==> src/rtl/io_arb_pkg.sv <==
// Shared types and defaults for the I/O port arbiter.
//   arb_state_t : arbiter FSM states
//   mst_idx_t   : master index (0 = m0 / CPU, 1 = m1 / auxiliary)
package io_arb_pkg;

  localparam int ADDR_W_DEF = 5;   // 3-bit device select + 2-bit register select
  localparam int DATA_W_DEF = 16;

  typedef enum logic [1:0] {
    IDLE   = 2'd0,
    ACCESS = 2'd1,
    DONE   = 2'd2
  } arb_state_t;

  typedef logic mst_idx_t;

endpackage

==> src/rtl/io_arb_rr.sv <==
// Two-way round-robin picker with last-grant register.
// Ports:
//   clk, rst_n          : clock, async active-low reset (last grant -> m1)
//   req0, req1          : requests from m0 / m1
//   upd                 : commit the current pick into the last-grant register
//   force_en, force_idx : restrict the pick to one master (bus lock)
//   gnt_vld, gnt_idx    : combinational pick result
module io_arb_rr
  import io_arb_pkg::*;
(
  input  logic     clk,
  input  logic     rst_n,
  input  logic     req0,
  input  logic     req1,
  input  logic     upd,
  input  logic     force_en,
  input  mst_idx_t force_idx,
  output logic     gnt_vld,
  output mst_idx_t gnt_idx
);

  mst_idx_t last;

  always_comb begin
    gnt_vld = 1'b0;
    gnt_idx = last;
    if (force_en) begin
      // Locked owner: the other master is not eligible even if requesting.
      gnt_idx = force_idx;
      gnt_vld = force_idx ? req1 : req0;
    end else if (req0 && req1) begin
      gnt_vld = 1'b1;
      gnt_idx = ~last;
    end else if (req0 || req1) begin
      gnt_vld = 1'b1;
      gnt_idx = req1;
    end
  end

  always_ff @(posedge clk or negedge rst_n) begin
    if (!rst_n)              last <= 1'b1;  // m0 wins the first tie
    else if (upd && gnt_vld) last <= gnt_idx;
  end

endmodule

==> src/rtl/io_port_arbiter.sv <==
// Arbitrates two bus masters (m0 = CPU, m1 = auxiliary) onto one I/O port.
// Each transaction: IDLE -> ACCESS (WAIT_CYCLES+1 cycles) -> DONE (ack pulse).
// Ports:
//   clk, rst_n                       : clock, async active-low reset
//   mN_req/we/dir/wdata/lock         : master request side
//   mN_ack, mN_rdata                 : completion pulse, captured read data
//   dev_dir/dev_wdata/dev_we         : registered drive to I/O decode logic
//   dev_rdata                        : data back from I/O decode logic
// Build option: define IO_ARB_LOCK_EN to honour mN_lock (owner keeps the
// bus across DONE while its lock is high); otherwise lock is ignored.
module io_port_arbiter
  import io_arb_pkg::*;
#(
  parameter int ADDR_W      = ADDR_W_DEF,
  parameter int DATA_W      = DATA_W_DEF,
  parameter int WAIT_CYCLES = 1
) (
  input  logic              clk,
  input  logic              rst_n,
  input  logic              m0_req,
  input  logic              m1_req,
  input  logic              m0_we,
  input  logic              m1_we,
  input  logic [ADDR_W-1:0] m0_dir,
  input  logic [ADDR_W-1:0] m1_dir,
  input  logic [DATA_W-1:0] m0_wdata,
  input  logic [DATA_W-1:0] m1_wdata,
  input  logic              m0_lock,
  input  logic              m1_lock,
  output logic              m0_ack,
  output logic              m1_ack,
  output logic [DATA_W-1:0] m0_rdata,
  output logic [DATA_W-1:0] m1_rdata,
  output logic [ADDR_W-1:0] dev_dir,
  output logic [DATA_W-1:0] dev_wdata,
  output logic              dev_we,
  input  logic [DATA_W-1:0] dev_rdata
);

  localparam logic [3:0] WAIT_INIT = 4'(WAIT_CYCLES);

  arb_state_t          state;
  logic [3:0]          cnt;
  mst_idx_t            owner;
  logic                cur_we;
  logic                gnt_vld;
  mst_idx_t            gnt_idx;
  logic                force_en;
  mst_idx_t            force_idx;
  logic                sel_we;
  logic [ADDR_W-1:0]   sel_dir;
  logic [DATA_W-1:0]   sel_wdata;

`ifdef IO_ARB_LOCK_EN
  logic     lock_hold;
  mst_idx_t lock_owner;
  // Lock stays in force only while the owner keeps its lock line high.
  assign force_en  = lock_hold && (lock_owner ? m1_lock : m0_lock);
  assign force_idx = lock_owner;
`else
  logic unused_lock;
  assign unused_lock = m0_lock ^ m1_lock;
  assign force_en    = 1'b0;
  assign force_idx   = 1'b0;
`endif

  io_arb_rr u_rr (
    .clk       (clk),
    .rst_n     (rst_n),
    .req0      (m0_req),
    .req1      (m1_req),
    .upd       (state == IDLE),
    .force_en  (force_en),
    .force_idx (force_idx),
    .gnt_vld   (gnt_vld),
    .gnt_idx   (gnt_idx)
  );

  always_comb begin
    sel_we    = gnt_idx ? m1_we    : m0_we;
    sel_dir   = gnt_idx ? m1_dir   : m0_dir;
    sel_wdata = gnt_idx ? m1_wdata : m0_wdata;
  end

  // dev_dir/dev_wdata double as the latched request for the whole ACCESS.
  always_ff @(posedge clk or negedge rst_n) begin
    if (!rst_n) begin
      state     <= IDLE;
      cnt       <= '0;
      owner     <= 1'b0;
      cur_we    <= 1'b0;
      dev_dir   <= '0;
      dev_wdata <= '0;
      dev_we    <= 1'b0;
      m0_ack    <= 1'b0;
      m1_ack    <= 1'b0;
      m0_rdata  <= '0;
      m1_rdata  <= '0;
`ifdef IO_ARB_LOCK_EN
      lock_hold  <= 1'b0;
      lock_owner <= 1'b0;
`endif
    end else begin
      case (state)
        IDLE: begin
          if (gnt_vld) begin
            owner     <= gnt_idx;
            cur_we    <= sel_we;
            dev_dir   <= sel_dir;
            dev_wdata <= sel_wdata;
            // With no wait cycles the first ACCESS cycle is also the last.
            dev_we    <= sel_we && (WAIT_INIT == 4'd0);
            cnt       <= WAIT_INIT;
            state     <= ACCESS;
          end
        end
        ACCESS: begin
          if (cnt == 4'd0) begin
            if (owner) begin
              m1_rdata <= dev_rdata;
              m1_ack   <= 1'b1;
            end else begin
              m0_rdata <= dev_rdata;
              m0_ack   <= 1'b1;
            end
            dev_dir   <= '0;
            dev_wdata <= '0;
            dev_we    <= 1'b0;
            state     <= DONE;
          end else begin
            cnt    <= cnt - 4'd1;
            dev_we <= cur_we && (cnt == 4'd1);
          end
        end
        DONE: begin
          m0_ack <= 1'b0;
          m1_ack <= 1'b0;
`ifdef IO_ARB_LOCK_EN
          lock_hold  <= owner ? m1_lock : m0_lock;
          lock_owner <= owner;
`endif
          state  <= IDLE;
        end
        default: state <= IDLE;
      endcase
    end
  end

endmodule
==> config.mk <==
export PLATFORM = ihp-sg13g2
export DESIGN_NAME = io_port_arbiter
export DESIGN_NICKNAME = d
export VERILOG_FILES = /design/src/rtl/io_arb_pkg.sv /design/src/rtl/io_arb_rr.sv /design/src/rtl/io_port_arbiter.sv
export SDC_FILE = /design/constraint.sdc
export NUM_CORES = 1
export LEC_CHECK = 0
export BUFFER_PORTS_ARGS = -buffer_cell sg13g2_buf_2
export CORE_UTILIZATION = 40
export CTS_BUF_LIST = sg13g2_buf_2 sg13g2_buf_4 sg13g2_buf_8
export DETAILED_ROUTE_END_ITERATION = 7
export GPL_ROUTABILITY_DRIVEN = 0
export PLACE_DENSITY = 0.64
export SLEW_MARGIN = 15
export SYNTH_ARGS = -nofsm -noshare
export SYNTH_HDL_FRONTEND = slang
export SYNTH_SLANG_ARGS = --single-unit
==> constraint.sdc <==
create_clock -name clk -period 1.25 [get_ports clk]
set_input_delay 0.25 -clock clk [delete_from_list [all_inputs] [get_ports clk]]
set_output_delay 0.25 -clock clk [all_outputs]
set_load 0.02 [all_outputs]
==> results.md, run 1 <==
- Final setup fails: 0
- Power after layout: 8.81 mW
- Vias in the first global route: 2,535
- Post-Place Cells: 396
- Drt wl/cell: 25.1 um
- Synthesized cell area: 5350 sq um
- Largest net degree at the start of global routing: 17
- TritonCTS clock tree: done
- Routed WL: 10.8 mm
- Num CTS Buffers: 17
- Yosys warning total: 1
- Via-to-Cell Ratio: 5.28
- Vias: 2,259
- Worst-margin pin slew: 0.291 ns
- Required time worst endpoint: 1.46 ns
- GRT Util Overall: 6.59%
- First-pass DRT Iterations: 4
- Period Utilization, post-route: 88.9%
- Final std cells w/o fill: 428
- RSZ-0062 raised after global routing: false
- Violated checks: fanout limit
- Fin util: between 50% and 60%
- Fin Clk Skew: roughly 0.0024 ns
- Final Hold Viols: 0
- Fin area: 7070 sq um
- Grt ovf: 0
- Yosys reg bits: 65
- Die width: about 150 um
- TNS Setup: 0 ns
- Share of cells above drive strength 1: approximately 36%
- WP data arrival: 1.32 ns
- Crit path capture type: flop
- Final ANT Viol Nets: 0
- Hold WC Path Type: input pin to flop
- Most used cells in the layout excluding fill and tap cells: 128 x buf_2, 65 x dfrbpq_1, 60 x inv_1
- Pre-CTS WS: 0.0729 ns
- Clk pin slew, worst setup/hold paths: roughly 0.030 ns
- Final worst slack: 0.139 ns
- WS Path Type: flop to flop
- Number of H-tree levels: 4
- Clock tree buffer depth: 2
- Worst-skew pair later-pin latency: 0.33 ns
- Max Freq: 900 MHz
- Syn Inst Count: 258
- VDD IR max: 0.00964 V
- Synth cell types: 24
- Status: finished, violations left
- Mapped Nets: between 300 and 400
- Initial DRC count: approximately 100
- Slew Limit Headroom: 88.4%
- Max-fanout violation count: 1
- # Post-CTS Setup Buffers: 0
- DRC: 0
- Worst hold margin: 0.114 ns
- Placed cell areas: 6600 sq um
- Element type at the critical path start: flop
- Die height: about 150 um
- Initial core utilization: 40.9%
- Buffers added on ports: 119
- PwrDens: 1250 nW/um^2
- Post-CTS Resized: 0
- Tap Cells: 0
- Maximum Capacitance Violations: 0
- Commonest non-fill, non-tap cell in the layout: buf_2
- Ports: ~120
- Final net count: 481
- Final min period: 1.11 ns
- DP HPWL: 8.59 mm
- Fillers: 715
- Core ar.: approximately 13,000 sq um
- Hold_buf cts: 0
- Site Rows: 30
- Global-route wire length before repair: 16.3 mm
- Initial antenna violation count: 0
- Slew Viols, Final: 0
- Clock sink total: 65
- Synth-to-Final Area Change: 32.2%
- Leakage power: 429 nW
- Mean Syn Cell Area: 20.7 sq um
- Clock Tree Root: buf_4
- Full die area: 22,700 sq um
- Number of antenna diodes: 0
- CP Max Fanout: 8
- Sequential-to-total area share from yosys stat: 59.6%
worst max-delay path, cell delays in order, from the launching register on:
cell,delay (ns)
dfrbpq_1,0.20
nor2_2,0.11
and3_2,0.20
nor2b_2,0.20
buf_8,0.13
mux2_1,0.16
final timing paths:
path                               from            to  slack (ns)  cells past startpoint
setup / recovery                 cnt[1]   m0_rdata[9]        0.14                      5
max in group asynchronous         rst_n  m1_rdata[15]        0.71                      3
setup reg to reg                 cnt[1]   m0_rdata[9]        0.14                      5
hold / removal             dev_rdata[5]   m0_rdata[5]        0.11                      2
min in group asynchronous         rst_n  m1_rdata[10]        0.16                      1
hold reg to reg            dev_wdata[7]  dev_wdata[7]        0.29                      2
state kept, by name, indices dropped and copies added (netlist names):
| name | count |
|---|---|
| cur_we | 1 |
| owner | 1 |
| u_rr.last | 1 |
| state | 2 |
| cnt | 4 |
| dev_wdata | 16 |
| dev_dir | 5 |
| m0_ack | 1 |
| m1_rdata | 16 |
| m1_ack | 1 |
| m0_rdata | 16 |
| dev_we | 1 |
cell type report:
class                           instances  area, sq um  area share, %
Timing Repair Buffer                  152         1430           20.3
Sequential cell                        65         3180           45.0
Inverter                               45          245           3.47
Multi-Input combinational cell        134         1730           24.5
Clock inverter                         15         81.6           1.16
Clock buffer                           17          392           5.54
synthesized netlist by cell type:
| cell type | instances | area [sq um] |
|---|---|---|
| dfrbpq_1 | 65 | 3180 |
| nor2_1 | 4 | 29.0 |
| and3_2 | 1 | 12.7 |
| buf_16 | 1 | 45.4 |
| nand2b_1 | 4 | 36.3 |
| nor2b_2 | 2 | 25.4 |
| nor3_1 | 2 | 18.1 |
| and2_1 | 1 | 9.07 |
| nor4_1 | 1 | 10.9 |
| o21ai_1 | 47 | 426 |
| a21o_1 | 3 | 38.1 |
| nand2_1 | 4 | 29.0 |
| a21oi_2 | 1 | 14.5 |
| buf_8 | 2 | 47.2 |
| or2_1 | 1 | 9.07 |
| buf_1 | 7 | 50.8 |
| buf_4 | 1 | 14.5 |
| buf_2 | 3 | 27.2 |
| a21oi_1 | 3 | 27.2 |
| nor2_2 | 1 | 10.9 |
| a22oi_1 | 1 | 10.8 |
| nor2b_1 | 3 | 27.2 |
| inv_1 | 45 | 245 |
| mux2_1 | 55 | 998 |
report_power, final:
part           switching, mW  internal (mW)  total (mW)
clock network          0.592          0.999        1.59
logic                   1.42           1.45        2.86
registers              0.287           4.07        4.35
total                   2.30           6.51        8.81
layer usage:
layer	wire length, um	up-vias	GRT usage [%]	part of all wire, %
Metal1	-	1232	-	-
Metal5	0	-	0	0
Metal3	5690	16	12.2	53
Metal4	68	0	0	0.63
Metal2	5000	1011	14.4	46
kinds of logic after synthesis:
kind of cell / share of synthesized area, %
simple gates: 4.07
compound gates: 9.67
mux: 18.7
buf+inv: 8.04
flops: 59.6
No activity file was read; power rests on OpenSTA's default activity.
==> run 2, diff against run 1 <==
--- a/config.mk
+++ b/config.mk
@@ -14,4 +14,5 @@
 export SLEW_MARGIN = 15
 export SYNTH_ARGS = -nofsm -noshare
 export SYNTH_HDL_FRONTEND = slang
+export SYNTH_HIERARCHICAL = 1
 export SYNTH_SLANG_ARGS = --single-unit
==> run 2 against run 1 <==
Compared with the run above:
- the run still ends with fanout limit unresolved
- clock power about the same
- sequential share of layout area down 1.4 points
- critical endpoint is now dev_dir[4]
- highest routed layer unchanged
- routed wire length is 6.2% higher
==> results.md, run 2 <==
- Syn Inst Count: 259
- Metal4 WL: approximately 45 um
- Yosys reg bits: 65
- Global-route wire length before repair: 17.8 mm
- Hold_buf cts: 0
- Gr busiest metal: Metal2
- Max Freq: between 800 and 900 MHz
- VDD IR max: 0.0100 V
- Final net count: 492
- Ports: 122
- Top cells by count, synth: 65 x dfrbpq_1, 56 x mux2_1, 47 x o21ai_1
- Clock sink total: 65
- Mean Syn Cell Area: around 21 sq um
- Clk pin slew, worst setup/hold paths: about 0.03 ns
- Initial DRC count: 95
- Crit path capture type: flop
- Slew Limit Headroom: 88.2%
- Routed WL: 11.4 mm
- Initial antenna violation count: 0
- Num CTS Buffers: 17
- Hold WC Path Type: input pin to flop
- Top cell type's share of synthesized area: 58.0%
- First-pass DRT Iterations: 4
- Final std cells w/o fill: between 400 and 500
- Max-fanout violation count: 1
- Initial core utilization: approximately two fifths
- Placed cell areas: 6810 sq um
- CP Max Fanout: 7
- Buffers added on ports: about 120
- Post-CTS Resized: 0
- Vias: between 2,000 and 2,500
- Share of cells above drive strength 1: 36.0%
- Vias in the first global route: 2,789
- Violated checks: fanout limit
- Metal4 Usage GRT: 0%
- Status: finished, violations left
- Tap Cells: 0
- Metal3 Use GR: 12.4%
- Metal2 WL: roughly 5.5 mm
- # Post-CTS Setup Buffers: 0
- Synth cell types: 25
- DP HPWL: approximately 9.1 mm
- DRC: 0
- Element type at the critical path start: flop
- Slowest library cell on the worst path: nor4_2
- Final ANT Viol Nets: 0
- Commonest non-fill, non-tap cell in the layout: buf_2
- Required time worst endpoint: 1.46 ns
- Die height: 152 um
- Final Hold Viols: 0
- Fin Clk Skew: 0.00346 ns
- Yosys warning total: 4
- Clock tree buffer depth: 2
- WL Metal3: 5.87 mm
- Largest cells by area after synthesis: dfrbpq_1 58%, mux2_1 19%, o21ai_1 7.8%
- Full die area: about 23,000 sq um
- Final min period: 1.15 ns
- Power after layout: 8.90 mW
- Worst-skew pair later-pin latency: 0.33 ns
- Largest net degree at the start of global routing: 17
- Via-to-Cell Ratio: 5.55
- Post-Place Cells: 407
- PwrDens: 1220 nW/um^2
- TNS Setup: 0 ns
- Worst-margin pin slew: roughly 0.29 ns
- Synth-to-Final Area Change: 32.8%
- WP data arrival: 1.36 ns
- Drt wl/cell: about 26 um
- Metal2 Resource Use GR: between 15 and 20%
- Fin area: 7290 sq um
- Top flop regs: dev_wdata: 16 flops, m0_rdata: 16 flops, m1_rdata: 16 flops
- Grt ovf: 0
- Maximum Capacitance Violations: 0
- Number of H-tree levels: 4
- RSZ-0062 raised after global routing: false
- Site Rows: 30
- Period Utilization, post-route: 92.4%
- Leakage power: 421 nW
- Max stage delay on crit path: 0.29 ns
- Top delay family on crit path: simple AND/OR/NAND/NOR gates
- Final setup fails: 0
- Slew Viols, Final: 0
- Synth area leader: dfrbpq_1
- Most common cell in the netlist: dfrbpq_1
- WP buf/inv: 1
- WS Path Type: flop to flop
- Worst hold margin: 0.112 ns
- Ys flop type: dfrbpq_1
- Crit-path cells: nand2b_2 > nor4_2 > buf_1 > o21ai_1
- GRT Util Overall: ~6.8%
- Clock Tree Root: buf_4
- Die width: 152 um
- Sequential-to-total area share from yosys stat: 58.0%
- TritonCTS clock tree: done
- Synthesized cell area: 5490 sq um
- Core ar.: 13,200 sq um
- Most used cells in the layout excluding fill and tap cells: 130 x buf_2, 65 x dfrbpq_1, 56 x mux2_1
- Number of antenna diodes: 0
## run 2: layer usage
layer	vias up	part of all wire (%)
Metal1	1321	-
Metal4	0	0.39
Metal5	-	0
Metal2	1095	48
Metal3	19	51
## run 2: worst reg2reg max path, delay by kind of cell, from the launching register on
family          cells  stage delay [ns]
simple gates        2             0.48
flops               1             0.24
compound gates      1             0.09
buf+inv             1             0.22
## run 2: cell type report
type / instances / area, sq um
fill: 721 / 5940
sequential: 65 / 3180
multi-input combinational: 168 / 2060
timing repair buffer: 163 / 1510
clock buffer: 17 / 392
clock inverter: 15 / 81.6
tie: 5 / 36.3
inverter: 6 / 32.7
## run 2: worst paths after layout
| check | from | to | slack [ns] | cells after the start |
|---|---|---|---|---|
| min in group asynchronous | rst_n | m1_rdata[9] | 0.16 | 1 |
| hold / removal | m0_req | u_rr/last | 0.11 | 3 |
| setup / recovery | state[1] | dev_dir[4] | 0.1 | 4 |
| max in group asynchronous | rst_n | m0_rdata[14] | 0.68 | 3 |
| setup reg to reg | state[1] | dev_dir[4] | 0.1 | 4 |
| hold reg to reg | dev_we | dev_we | 0.30 | 2 |
## run 2: power by group
group          internal, mW  switching (mW)  total, mW
clock network         0.999           0.613       1.61
logic                  1.37            1.47       2.84
registers              4.11           0.332       4.44
total                  6.48            2.42       8.90
## run 2: logic make-up after synthesis
group | count (synthesis) | synth area share (%)
compound gates | 53 | 8.89
buf+inv | 25 | 4.37
other cells | 1 | 0.132
mux | 56 | 18.5
flops | 65 | 58.0
simple gates | 59 | 10.1
## run 2: per-stage QoR
stage	setup WS, ns	utilization (%)
after floorplan	0.109	-
after global placement	0.0766	51.5
after detailed placement	0.0552	51.5
after CTS	0.116	55.1
after global routing	0.0242	55.1
final	0.0951	55.1
